$ cat src/rtl/pic_host_sequencer_pkg.sv
// Shared types and constants for the 8259A host-side sequencer.
package pic_pkg;

  localparam int unsigned CNT_W = 4;

  typedef enum logic [3:0] {
    IDLE,
    W_ICW1,
    W_ICW2,
    W_ICW3,
    W_ICW4,
    W_OCW1,
    W_CMD,
    A_PULSE1,
    A_GAP,
    A_PULSE2,
    A_HOLD
  } state_t;

  typedef enum logic [1:0] {
    CMD_ILLEGAL = 2'b00,
    CMD_OCW1    = 2'b01,
    CMD_OCW2    = 2'b10,
    CMD_OCW3    = 2'b11
  } cmd_sel_t;

  typedef struct packed {
    logic icw1;
    logic icw24;
    logic ocw1;
    logic ocw2;
    logic ocw3;
  } strobe_t;

  // The timer expires when it reaches zero, so a span of N cycles loads N-1.
  function automatic logic [CNT_W-1:0] cnt_load(input int unsigned cycles);
    return CNT_W'(cycles - 1);
  endfunction

endpackage

$ cat src/rtl/pic_host_sequencer_inta_timer.sv
// Down counter timing the INTA_n pulse and gap phases; saturates at zero.
module pic_inta_timer
  import pic_pkg::*;
(
  input  logic             i_clk,
  input  logic             i_rst,
  input  logic             i_load,
  input  logic [CNT_W-1:0] i_load_val,
  output logic             o_expired
);

  logic [CNT_W-1:0] r_cnt;

  always_ff @(posedge i_clk or posedge i_rst) begin
    if (i_rst) begin
      r_cnt <= '0;
    end else if (i_load) begin
      r_cnt <= i_load_val;
    end else if (r_cnt != '0) begin
      r_cnt <= r_cnt - CNT_W'(1);
    end
  end

  assign o_expired = (r_cnt == '0);

endmodule

$ cat src/rtl/pic_host_sequencer.sv
// Arbitrates init programming, host OCW commands and the INTA_n vector fetch
// onto the single 8259A write/acknowledge path.
module pic_host_sequencer
  import pic_pkg::*;
#(
  parameter int unsigned PULSE_CYCLES = 2,
  parameter int unsigned GAP_CYCLES   = 1
) (
  input  logic       clk,
  input  logic       reset,
  input  logic       cfg_start,
  input  logic [7:0] cfg_icw1,
  input  logic [7:0] cfg_icw2,
  input  logic [7:0] cfg_icw3,
  input  logic [7:0] cfg_icw4,
  input  logic [7:0] cfg_ocw1,
  output logic       cfg_busy,
  output logic       cfg_done,
  output logic       initialized,
  input  logic       cmd_valid,
  output logic       cmd_ready,
  input  logic [1:0] cmd_sel,
  input  logic [7:0] cmd_data,
  output logic       cmd_err,
  output logic [7:0] internal_bus,
  output logic       ICW_1,
  output logic       ICW_2_4,
  output logic       OCW_1,
  output logic       OCW_2,
  output logic       OCW_3,
  input  logic       ack_enable,
  input  logic       INT,
  output logic       INTA_n,
  input  logic [7:0] pic_data,
  output logic       vec_valid,
  input  logic       vec_ready,
  output logic [7:0] vec_data
);

  state_t           r_state;
  state_t           w_next;
  strobe_t          r_strb;
  strobe_t          w_strb;
  logic [7:0]       r_bus;
  logic [7:0]       w_bus;
  logic             w_cmd_err;
  logic             w_ack_elig;
  logic             w_tmr_load;
  logic [CNT_W-1:0] w_tmr_val;
  logic             w_tmr_exp;
  logic             w_init_next;
  logic [1:0]       r_icw1_mode;
  logic [7:0]       r_icw2;
  logic [7:0]       r_icw3;
  logic [7:0]       r_icw4;
  logic [7:0]       r_ocw1;
  logic             r_inta_n;
  logic             r_busy;
  logic             r_done;
  logic             r_init;
  logic             r_cmd_err;
  logic             r_vec_valid;
  logic [7:0]       r_vec_data;

  pic_inta_timer u_timer (
    .i_clk      (clk),
    .i_rst      (reset),
    .i_load     (w_tmr_load),
    .i_load_val (w_tmr_val),
    .o_expired  (w_tmr_exp)
  );

  assign w_ack_elig = INT & ack_enable & r_init & ~r_vec_valid;
  assign cmd_ready  = (r_state == IDLE) & ~cfg_start & ~w_ack_elig & r_init;

  always_comb begin
    w_next     = r_state;
    w_tmr_load = 1'b0;
    w_tmr_val  = cnt_load(PULSE_CYCLES);
    case (r_state)
      IDLE: begin
        if (cfg_start) begin
          w_next = W_ICW1;
        end else if (w_ack_elig) begin
          w_next     = A_PULSE1;
          w_tmr_load = 1'b1;
        end else if (cmd_valid && r_init) begin
          w_next = W_CMD;
        end
      end
      W_ICW1: w_next = W_ICW2;
      // icw1[1]=SNGL skips ICW3, icw1[0]=IC4 requests ICW4.
      W_ICW2: w_next = !r_icw1_mode[1] ? W_ICW3 : (r_icw1_mode[0] ? W_ICW4 : W_OCW1);
      W_ICW3: w_next = r_icw1_mode[0] ? W_ICW4 : W_OCW1;
      W_ICW4: w_next = W_OCW1;
      W_OCW1: w_next = IDLE;
      W_CMD:  w_next = IDLE;
      A_PULSE1: begin
        if (w_tmr_exp) begin
          w_next     = A_GAP;
          w_tmr_load = 1'b1;
          w_tmr_val  = cnt_load(GAP_CYCLES);
        end
      end
      A_GAP: begin
        if (w_tmr_exp) begin
          w_next     = A_PULSE2;
          w_tmr_load = 1'b1;
        end
      end
      A_PULSE2: if (w_tmr_exp) w_next = A_HOLD;
      A_HOLD:   w_next = IDLE;
      default:  w_next = IDLE;
    endcase
  end

  // Outputs are registered from the next state so each strobe lines up with its state.
  always_comb begin
    w_strb      = '0;
    w_bus       = r_bus;
    w_cmd_err   = 1'b0;
    w_init_next = 1'b0;
    case (w_next)
      W_ICW1: begin w_strb.icw1  = 1'b1; w_bus = cfg_icw1; w_init_next = 1'b1; end
      W_ICW2: begin w_strb.icw24 = 1'b1; w_bus = r_icw2;   w_init_next = 1'b1; end
      W_ICW3: begin w_strb.icw24 = 1'b1; w_bus = r_icw3;   w_init_next = 1'b1; end
      W_ICW4: begin w_strb.icw24 = 1'b1; w_bus = r_icw4;   w_init_next = 1'b1; end
      W_OCW1: begin w_strb.ocw1  = 1'b1; w_bus = r_ocw1;   w_init_next = 1'b1; end
      W_CMD: begin
        w_bus = cmd_data;
        case (cmd_sel_t'(cmd_sel))
          CMD_OCW1:    w_strb.ocw1 = 1'b1;
          CMD_OCW2:    w_strb.ocw2 = 1'b1;
          CMD_OCW3:    w_strb.ocw3 = 1'b1;
          CMD_ILLEGAL: w_cmd_err   = 1'b1;
          default:     w_cmd_err   = 1'b1;
        endcase
      end
      default: ;
    endcase
  end

  always_ff @(posedge clk or posedge reset) begin
    if (reset) r_state <= IDLE;
    else       r_state <= w_next;
  end

  always_ff @(posedge clk or posedge reset) begin
    if (reset) begin
      r_strb      <= '0;
      r_bus       <= '0;
      r_cmd_err   <= 1'b0;
      r_inta_n    <= 1'b1;
      r_busy      <= 1'b0;
      r_done      <= 1'b0;
      r_init      <= 1'b0;
      r_icw1_mode <= '0;
      r_icw2      <= '0;
      r_icw3      <= '0;
      r_icw4      <= '0;
      r_ocw1      <= '0;
      r_vec_valid <= 1'b0;
      r_vec_data  <= '0;
    end else begin
      r_strb    <= w_strb;
      r_bus     <= w_bus;
      r_cmd_err <= w_cmd_err;
      r_inta_n  <= ~((w_next == A_PULSE1) || (w_next == A_PULSE2));
      r_busy    <= w_init_next;
      r_done    <= (r_state == W_OCW1);
      if (r_state == W_OCW1) r_init <= 1'b1;
      if ((r_state == IDLE) && cfg_start) begin
        r_icw1_mode <= cfg_icw1[1:0];
        r_icw2      <= cfg_icw2;
        r_icw3      <= cfg_icw3;
        r_icw4      <= cfg_icw4;
        r_ocw1      <= cfg_ocw1;
      end
      if ((r_state == A_PULSE2) && w_tmr_exp) begin
        r_vec_data  <= pic_data;
        r_vec_valid <= 1'b1;
      end else if (r_vec_valid && vec_ready) begin
        r_vec_valid <= 1'b0;
      end
    end
  end

  assign ICW_1        = r_strb.icw1;
  assign ICW_2_4      = r_strb.icw24;
  assign OCW_1        = r_strb.ocw1;
  assign OCW_2        = r_strb.ocw2;
  assign OCW_3        = r_strb.ocw3;
  assign internal_bus = r_bus;
  assign cmd_err      = r_cmd_err;
  assign INTA_n       = r_inta_n;
  assign cfg_busy     = r_busy;
  assign cfg_done     = r_done;
  assign initialized  = r_init;
  assign vec_valid    = r_vec_valid;
  assign vec_data     = r_vec_data;

endmodule

$ cat config.mk
export PLATFORM = asap7
export DESIGN_NAME = pic_host_sequencer
export DESIGN_NICKNAME = d
export VERILOG_FILES = /design/src/rtl/pic_host_sequencer_pkg.sv /design/src/rtl/pic_host_sequencer_inta_timer.sv /design/src/rtl/pic_host_sequencer.sv
export SDC_FILE = /design/constraint.sdc
export NUM_CORES = 1
export LEC_CHECK = 0
export ABC_CLOCK_PERIOD_IN_PS = 264
export BUFFER_PORTS_ARGS = -buffer_cell BUFx2_ASAP7_75t_R
export CAP_MARGIN = 10
export CORE_MARGIN = 1.5
export CORE_UTILIZATION = 52
export CORNER = BC
export DETAILED_ROUTE_END_ITERATION = 8
export PLACE_DENSITY = 0.79
export SYNTH_ARGS = -nofsm -noshare
export SYNTH_HDL_FRONTEND = slang
export SYNTH_SLANG_ARGS = --single-unit
$ cat constraint.sdc
# times in ps, capacitances in fF
create_clock -name clk -period 264 [get_ports clk]
set_input_delay 39.6 -clock clk [delete_from_list [all_inputs] [get_ports clk]]
set_output_delay 39.6 -clock clk [all_outputs]
set_load 2 [all_outputs]
==> metrics.txt, run 1 <==
nature of the critical path endpoint flop; share of cells above drive strength 1 between 40 and 50%; hold endpoint r_icw2[3]$_DFFE_PP0P_; Tcrit/Tclk final between 90 and 100%; CTS sink count 69; GP Congestion ~0.57; Final Max Slew Viols 0; first-pass GRT wire length around 1.7 mm; Synth Register Bits slightly below 70; max_cap viols 0; DPL Wire Length 856.8 um; CTS Buf Count 9; Clock Tree Root BUFx2; Gate Count Post-Synth between 300 and 400; setup_tns 0 ps; Global Route Usage Sum 8.038%; antenna diode count 0; type of origin of the critical path flop; # resized after CTS 0; die area approximately 170 um2; critical path cell sequence AND4x2 -> OR5x1 -> AND4x1 -> BUFx6f -> AND2x2 -> AO21x1 -> OA33x2; max_slew headroom between 60% and 70%; dpl cell area about 63 um2; CTS HTree Levels 3; commonest cells after routing, fill and taps aside BUFx2, DFFASRHQNx1, TIEHIx1, OA21x2, INVx1; initial drt markers 91; Starting Density 53.83%; RR Startpoint u_timer.r_cnt[2]$_DFFE_PP0P_; power per cell area roughly 35000 nW/um2; R2R depth 7; wirelength, routed 1.091 mm; Congestion Overflow GR 0; Syn Std Cell Area roughly 52 um2; critical path's slowest cell AND4x1; Buffers on Ports 92; Placed Instances ~570; Lkg Pwr between 0.03 and 0.04 uW; critical path fanouts, max 10; Total Power 2274 uW; Final nets about 580; hold depth 2; synth-to-layout area growth 25.19%; hold_sp cfg_icw2[3]; Seq/Total Area, Yosys 50.04%; Fillers 515; min Tclk post-route approximately 250 ps; RSZ-0062 raised after global routing no; remaining antenna violation count 0; drt pass-1 iters 4; Cell variety after synth 38; Layout Skew ~4.2 ps; crit path kind reg -> reg; status finished clean; Core ar. just under 100 um2; ys async rst share 100.0%; Finished Cell Area 65.44 um2; fmax 3944 MHz; worst-skew pair later-pin latency ~47 ps; non-filler cells, final between 500 and 600; synth warn 1; Post-Syn Area per Cell 0.1546 um2; routed vias/inst between 6 and 7; Die H between 10 and 15 um; FF-to-FF End internal_bus[0]$_DFFE_PP0P_; R2R Setup Slk ~10 ps; DR WL/cell 1.855 um; commonest non-fill, non-tap cell in the layout BUFx2; DR DRC count 0; final worst slack 10.47 ps; Clock transition at path regs 27 ps; vias in the first global route roughly 3600; Max Root-Sink Buffers 2; IO Pins a little over 90; Final setup viols 0; Max VDD drop about 9.8 mV; Vias about 3800; top_reg_cell synth DFFASRHQNx1; Min-Delay Path Class in -> reg; delay of the slowest critical-path stage around 51 ps; worst slew pin tran between 100 and 150 ps; worst slack at placement roughly 19 ps; CTS tree built; final hold viol count 0; Rows 36; die width approximately 13 um; required time worst endpoint approximately 300 ps; largest net degree at the start of global routing 53; CP arrival 287 ps
worst max-delay path, delay by kind of cell, from the launching register on:
kind                   cells  cell delay, ps
buffers and inverters      1              26
and+or+nand+nor            4             127
AOI/OAI and AO/OA          2              33
DFF                        1              50
cell families (layout without fill, tap and decap cells):
logic type                after synthesis  count (layout)  share of synthesized area, %
AOI/OAI and AO/OA                     106             106                         24.10
xor gates and xnor gates                2               2                        0.6137
buffers and inverters                  64             174                         7.978
DFF                                    69              69                         50.04
other                                   1              69                       0.08368
and+or+nand+nor                        96              96                         17.18
synthesized netlist by cell type, types with 3 or more instances:
cell type | count | area share (%)
BUFx2 | 11 | 1.5
NAND2x1 | 36 | 6.0
OA22x2 | 3 | 0.84
NOR2x1 | 3 | 0.50
AOI22x1 | 7 | 2.0
OAI21x1 | 4 | 0.89
INVx1 | 43 | 3.6
OAI22x1 | 5 | 1.4
AOI21x1 | 3 | 0.67
AND4x1 | 3 | 0.59
OA21x2 | 44 | 8.6
NAND2x2 | 4 | 1.1
OA211x2 | 4 | 0.89
AND2x2 | 13 | 2.2
OA33x2 | 5 | 1.4
OR3x1 | 3 | 0.50
AOI211x1 | 5 | 1.7
AO211x2 | 4 | 1.8
OR2x2 | 10 | 1.7
AO21x1 | 20 | 3.3
DFFASRHQNx1 | 69 | 50
AND3x1 | 16 | 2.7
per-layer routing:
| layer | global-route usage [%] | vias to the layer above | wire length (um) |
|---|---|---|---|
| M3 | 15.77 | 268 | 528 |
| M6 | 0 | 0 | 0 |
| M2 | 17.72 | 2058 | 387 |
| M7 | 0 | - | 0 |
| M1 | - | 1423 | - |
| M4 | 3.025 | 60 | 119 |
| M5 | 3.012 | 0 | 55 |
through the flow:
stage	utilization, %	hold WS (ps)
floorplan	-	35.26
global placement	65.18	38.30
detailed placement	65.18	38.38
CTS	66.94	2.996
global route	67.39	0.2715
finish	67.39	4.303
cell type report:
type	count	area [um2]	area share [%]
flip-flops and latches	69	26.16	39.97
multi-input cells	204	21.90	33.47
repair buffers	112	8.529	13.03
tie cells	69	3.018	4.612
inverters	46	2.100	3.209
well taps	72	2.100	3.209
clock buffers	12	1.298	1.983
clock inverters	4	0.3353	0.5125
worst max-delay path by stage:
stage / depth (start not counted) / startpoint / slack [ps] / end
after global routing: 7 / r_state[2]$_DFF_PP0_ / 5 / internal_bus[3]$_DFFE_PP0P_
after global placement: 7 / u_timer.r_cnt[2]$_DFFE_PP0P_ / 22 / internal_bus[1]$_DFFE_PP0P_
after detailed placement: 7 / u_timer.r_cnt[2]$_DFFE_PP0P_ / 19 / internal_bus[1]$_DFFE_PP0P_
final: 7 / u_timer.r_cnt[2]$_DFFE_PP0P_ / 10 / internal_bus[0]$_DFFE_PP0P_
after CTS: 7 / u_timer.r_cnt[2]$_DFFE_PP0P_ / 13 / internal_bus[0]$_DFFE_PP0P_
after floorplan: 8 / u_timer.r_cnt[0]$_DFFE_PP0P_ / 42 / internal_bus[0]$_DFFE_PP0P_
repair_timing:
| action | CTS | global route |
|---|---|---|
| hold buffers | 1 | 6 |
| setup buffers | 0 | 0 |
| endpoints found under the setup margin | 0 | 0 |
| hold endpoints to repair | 1 | 6 |
state kept, by name, indices dropped and copies added, names as in the netlist, 2 cells and up:
signal,count
internal_bus,8
r_icw2,8
r_icw3,8
r_icw4,8
r_ocw1,8
vec_data,8
r_state,4
u_timer.r_cnt,4
r_icw1_mode,2
power by group:
group	switching, uW	internal (uW)
Combinational	617	636
Clock	146	123
Sequential	115	636
Total	878	1400
No activity file was read; power rests on OpenSTA's default activity.
==> inputs of run 2 (changes only) <==
Settings changed: PLACE_DENSITY 0.79 to 0.84.
==> run 2 against run 1 <==
Net effect:
- sequential power hardly changed
- register-to-register slack hardly changed
- utilization is 0.63 points lower
- sequential share of layout area is 0.38 points higher
- fmax is 0.36% lower
- combinational power hardly changed
- global-route usage is 0.17 points higher
- design area is 0.94% lower
- highest routed layer unchanged
- largest power group unchanged
- sequential cell count stayed put
==> metrics.txt, run 2 (synthesized netlist as in run 1, its figures left out) <==
status finished clean (unchanged); Clock Tree Root BUFx2 (unchanged); Starting Density 53.83% (unchanged); fmax 3930 MHz (was 3944 MHz); GRT M4 Usage 2.644% (was 3.025%); initial drt markers 134 (was 91); setup_tns 0 ps (unchanged); DR DRC count 0 (unchanged); antenna diode count 0 (unchanged); CTS HTree Levels 3 (unchanged); nature of the critical path endpoint flop (unchanged); Tcrit/Tclk final 96.39% (was 96.03%); GP Congestion 0.5489 (was 0.5701); final hold viol count 0 (unchanged); remaining antenna violation count 0 (unchanged); type of origin of the critical path flop (unchanged); Die H 13.03 um (unchanged); Core ar. 97.10 um2 (unchanged); Max Root-Sink Buffers 2 (unchanged); Max VDD drop 9.301 mV (was 9.818 mV); drt pass-1 iters 4 (unchanged); R2R Setup Slk 10 ps (about the same); Congestion Overflow GR 0 (unchanged); worst-skew pair later-pin latency 46 ps (was 47 ps); max_slew headroom 56.61% (was 60.82%); fin util 66.76% (was 67.39%); CP top delay family simple AND/OR/NAND/NOR gates (unchanged); max_cap viols 0 (unchanged); final worst slack 9.542 ps (was 10.47 ps); Clock transition at path regs 26 ps (was 27 ps); crit path kind reg -> reg (unchanged); DPL Wire Length 882.6 um (was 856.8 um); Global Route Usage Sum 8.212% (was 8.038%); Final nets 568 (was 576); busiest layer in global routing M2 (unchanged); CTS sink count 69 (unchanged); Lkg Pwr 0.03178 uW (was 0.03236 uW); critical path fanouts, max 10 (unchanged); die width 13.03 um (unchanged); Layout Skew 4.042 ps (was 4.249 ps); share of cells above drive strength 1 42.52% (was 43.41%); worst slew pin tran 138.9 ps (was 125.4 ps); IO Pins 93 (unchanged); M2 Track Usage GR 18.32% (was 17.72%); DR WL/cell 1.933 um (was 1.855 um); commonest non-fill, non-tap cell in the layout BUFx2 (unchanged); Vias 3726 (was 3809); M3 usage 16.33% (was 15.77%); delay of the slowest critical-path stage 65 ps (was 51 ps); Final setup viols 0 (unchanged); Min-Delay Path Class in -> reg (unchanged); vias in the first global route 3602 (was 3576); critical path cell sequence AND4x2 -> NAND3x1 -> AND4x1 -> BUFx6f -> AND2x2 -> AO21x1 -> OA33x2 (was AND4x2 -> OR5x1 -> AND4x1 -> BUFx6f -> AND2x2 -> AO21x1 -> OA33x2); Final Max Slew Viols 0 (unchanged); die area 169.7 um2 (unchanged); CP Buf/Inv Count 1 (unchanged); worst slack at placement 17.17 ps (was 18.89 ps); # resized after CTS 0 (unchanged); CP arrival 287 ps (about the same); CTS tree built (unchanged); routed vias/inst 6.424 (was 6.478); first-pass GRT wire length 1.768 mm (was 1.741 mm); synth-to-layout area growth 24.02% (was 25.19%); CTS Buf Count 9 (unchanged); critical path's slowest cell DFFASRHQNx1 (was AND4x1); commonest cells after routing, fill and taps aside BUFx2, DFFASRHQNx1, TIEHIx1, OA21x2, INVx1 (unchanged); Fillers 530 (was 515); min Tclk post-route 254.5 ps (was 253.5 ps); power per cell area 35170 nW/um2 (was 34750 nW/um2); wirelength, routed 1.121 mm (was 1.091 mm); Rows 36 (unchanged); largest net degree at the start of global routing 48 (was 53); required time worst endpoint 297 ps (was 298 ps); Buffers on Ports 92 (unchanged); RSZ-0062 raised after global routing no (unchanged)
-- run 2: metal layers --
layer / part of all wire (%) / routed length, um / vias to the layer above
M7: 0 / 0 / -
M5: 4.5 / 51 / 0
M4: 12 / 134 / 48
M3: 48 / 537 / 280
M2: 35 / 397 / 1991
M6: 0 / 0 / 0
M1: - / - / 1407
-- run 2: worst paths after layout --
kind,from,to,cells after the start
setup / recovery,r_state[0]$_DFF_PP0_,internal_bus[0]$_DFFE_PP0P_,7
hold / removal,cfg_icw2[3],r_icw2[3]$_DFFE_PP0P_,2
hold reg to reg,internal_bus[4]$_DFFE_PP0P_,internal_bus[4]$_DFFE_PP0P_,1
max in group asynchronous,reset,u_timer.r_cnt[1]$_DFFE_PP0P_,3
setup reg to reg,r_state[0]$_DFF_PP0_,internal_bus[0]$_DFFE_PP0P_,7
min in group asynchronous,reset,vec_data[1]$_DFFE_PP0P_,2
-- run 2: area by class of cell --
cell class	instances	area [um2]	area share, %
tap	72	2.100	3.239
multi-input combinational	204	21.90	33.78
sequential	69	26.16	40.35
tie	69	3.018	4.656
clock buffer	14	1.545	2.384
clock inverter	2	0.1458	0.2249
inverter	46	2.100	3.239
timing repair buffer	104	7.859	12.12
-- run 2: power by group --
group	total (uW)	internal (uW)	switching, uW
Combinational	1250	630	618
Sequential	754	636	118
Clock	277	139	138
Total	2280	1400	875
-- run 2: metrics by stage --
stage	hold WS, ps	area [um2]	total power (uW)	std cells
2_1_floorplan	35.26	55.24	1879	406
3_3_place_gp	38.65	63.06	1988	563
3_5_place_dp	39.37	63.06	2008	563
4_1_cts	2.900	64.82	2279	580
5_1_grt	1.620	64.82	2352	580
6_report	4.234	64.82	2280	580
-- run 2: repair_timing --
action,CTS,global route
hold buffers,1,0
endpoints found under the hold margin,1,0
setup buffers,0,0
setup endpoints to repair,0,0
==> inputs of run 3 (changes only) <==
Settings changed: REMOVE_ABC_BUFFERS set to 1, SLEW_MARGIN set to 40.
==> run 3 against run 2 <==
Net effect:
- clock skew shrank 0.46 ps
- sequential share of layout area shrank 0.10 points
- clock-buffer cell count grew 2
- non-clock buffer count increased by 3
- fmax decreased by 0.71%
- utilization increased by 0.17 points
- sequential power up 0.5%
- global-route usage is essentially flat
- via count increased by 2.6%
- combinational power about the same
- first-iteration DRC count down 10%
- cell count up 0.52%
==> metrics.txt, run 3 (synthesized netlist as in run 1, its figures left out) <==
Final setup viols 0 (unchanged); CP Depth 7 (unchanged); Switching Share 38.27% (was 38.38%); Placed Instances 566 (was 563); drt pass-1 iters 4 (unchanged); DR WL/cell 1.945 um (was 1.933 um); M3 Wirelength 556 um (was 537 um); Clock transition at path regs 24 ps (was 26 ps); routed vias/inst 6.557 (was 6.424); sequential power share 33.5% (was 33.1%); setup repair bufs after CTS 0 (unchanged); DPL Wire Length 881 um (was 882.6 um); worst-skew pair later-pin latency 45 ps (was 46 ps); P_int 1395 uW (was 1405 uW); type of origin of the critical path flop (unchanged); commonest cells after routing, fill and taps aside BUFx2, DFFASRHQNx1, TIEHIx1, OA21x2, INVx1 (unchanged); Total Power 2260 uW (was 2280 uW); Tcrit/Tclk final 97.08% (was 96.39%); Buffers on Ports 92 (unchanged); R2R Setup Slk 8 ps (was 10 ps); crit path kind reg -> reg (unchanged); Congestion Overflow GR 0 (unchanged); CP Buf/Inv Count 1 (unchanged); final hold viol count 0 (unchanged); FF-to-FF End internal_bus[0]$_DFFE_PP0P_ (unchanged); DR DRC count 0 (unchanged); CP top delay family simple AND/OR/NAND/NOR gates (unchanged); commonest non-fill, non-tap cell in the layout BUFx2 (unchanged); CP endpoint internal_bus[0]$_DFFE_PP0P_ (unchanged); power per cell area 34780 nW/um2 (was 35170 nW/um2); critical path fanouts, max 9 (was 10); R2R depth 7 (unchanged); required time worst endpoint 296 ps (was 297 ps); largest net degree at the start of global routing 41 (was 48); CTS Buf Count 9 (unchanged); min Tclk post-route 256.3 ps (was 254.5 ps); share of total power in combinational logic 55.3% (was 54.8%); Clock Tree Root BUFx2 (unchanged); dpl cell area 63.38 um2 (was 63.06 um2); antenna diode count 0 (unchanged); synth-to-layout area growth 24.32% (was 24.02%); Final Max Slew Viols 0 (unchanged); delay of the slowest critical-path stage 52 ps (was 65 ps); critical path cell sequence AND4x2 -> OR5x1 -> AND4x1 -> BUFx6f -> AND2x2 -> AO21x1 -> OA33x2 (was AND4x2 -> NAND3x1 -> AND4x1 -> BUFx6f -> AND2x2 -> AO21x1 -> OA33x2); DR WL M4 157 um (was 134 um); Min-Delay Path Class in -> reg (unchanged); non-filler cells, final 583 (was 580); CTS tree built (unchanged); status finished clean (unchanged); Lkg Pwr 0.03210 uW (was 0.03178 uW); Core ar. 97.10 um2 (unchanged); CTS sink count 69 (unchanged); GP Congestion 0.5547 (was 0.5489); Worst Setup SP u_timer.r_cnt[3]$_DFFE_PP0P_ (was r_state[0]$_DFF_PP0_); first-pass GRT wire length 1.785 mm (was 1.768 mm); Max Root-Sink Buffers 2 (unchanged); nature of the critical path endpoint flop (unchanged); max_slew headroom 65.35% (was 56.61%); die width 13.03 um (unchanged); initial drt markers 120 (was 134); CP arrival 288 ps (was 287 ps); power share of the clock group 11.1% (was 12.2%); Vias 3823 (was 3726); Multi-input gate area 21.90 um2 (unchanged); sequential cell area 26.16 um2 (unchanged); Final nets 571 (was 568); critical path's slowest cell AND4x1 (was DFFASRHQNx1); WL M2 380 um (was 397 um); CTS HTree Levels 3 (unchanged); max_cap viols 0 (unchanged); RR Startpoint u_timer.r_cnt[3]$_DFFE_PP0P_ (was r_state[0]$_DFF_PP0_); Rows 36 (unchanged); Starting Density 53.83% (unchanged); remaining antenna violation count 0 (unchanged); RSZ-0062 raised after global routing no (unchanged); die area 169.7 um2 (unchanged); Die H 13.03 um (unchanged); worst slew pin tran 110.9 ps (was 138.9 ps); wirelength, routed 1.134 mm (was 1.121 mm); # resized after CTS 0 (unchanged); Fillers 513 (was 530); Finished Cell Area 64.98 um2 (was 64.82 um2); share of cells above drive strength 1 42.86% (was 42.52%); IO Pins 93 (unchanged); Layout Skew 3.577 ps (was 4.042 ps); Global Route Usage Sum 8.243% (was 8.212%); cts hold-fix bufs 1 (unchanged); Max VDD drop 9.741 mV (was 9.301 mV); Psw 865.0 uW (was 875.0 uW); fmax 3902 MHz (was 3930 MHz); Min Hold Slack 5.615 ps (was 4.234 ps); vias in the first global route 3602 (unchanged)
run 3: cell type report:
type / count / area share, %
Sequential cell: 69 / 40.25
Multi-Input combinational cell: 204 / 33.70
Timing Repair Buffer: 107 / 12.59
Tie cell: 69 / 4.644
Inverter: 46 / 3.231
Tap cell: 72 / 3.231
Clock buffer: 16 / 2.356
run 3: routing by layer:
layer | share of wire (%) | vias to the layer above | global-route usage [%]
M4 | 14 | 42 | 3.621
M7 | 0 | - | 0
M6 | 0 | 0 | 0
M3 | 49 | 310 | 16.44
M5 | 3.4 | 0 | 2.449
M2 | 34 | 2058 | 17.93
M1 | - | 1413 | -
run 3: stage by stage:
| step | utilization, % | setup WS [ps] | TNS (ps) |
|---|---|---|---|
| 5_1_grt | 66.92 | 2.607 | 0 |
| 2_1_floorplan | - | -67.25 | -314.0 |
| 4_1_cts | 66.92 | 10.22 | 0 |
| 3_3_place_gp | 65.27 | 19.55 | 0 |
| 6_report | 66.92 | 7.718 | 0 |
| 3_5_place_dp | 65.27 | 15.37 | 0 |
run 3: worst min path at each step:
stage / startpoint / end / cells after the start
4_1_cts: cfg_icw2[5] / r_icw2[5]$_DFFE_PP0P_ / 2
3_3_place_gp: internal_bus[7]$_DFFE_PP0P_ / internal_bus[7]$_DFFE_PP0P_ / 1
6_report: cfg_icw2[5] / r_icw2[5]$_DFFE_PP0P_ / 2
5_1_grt: cfg_icw3[2] / r_icw3[2]$_DFFE_PP0P_ / 2
2_1_floorplan: vec_ready / vec_valid$_DFFE_PP0P_ / 1
3_5_place_dp: internal_bus[7]$_DFFE_PP0P_ / internal_bus[7]$_DFFE_PP0P_ / 1
run 3: power by group through the flow:
stage	Sequential [uW]	Combinational, uW	Clock (uW)
final	758	1250	251
after CTS	757	1250	254
after floorplan	766	1000	0
after global routing	767	1300	266
after global placement	767	1230	0
after detailed placement	770	1240	0
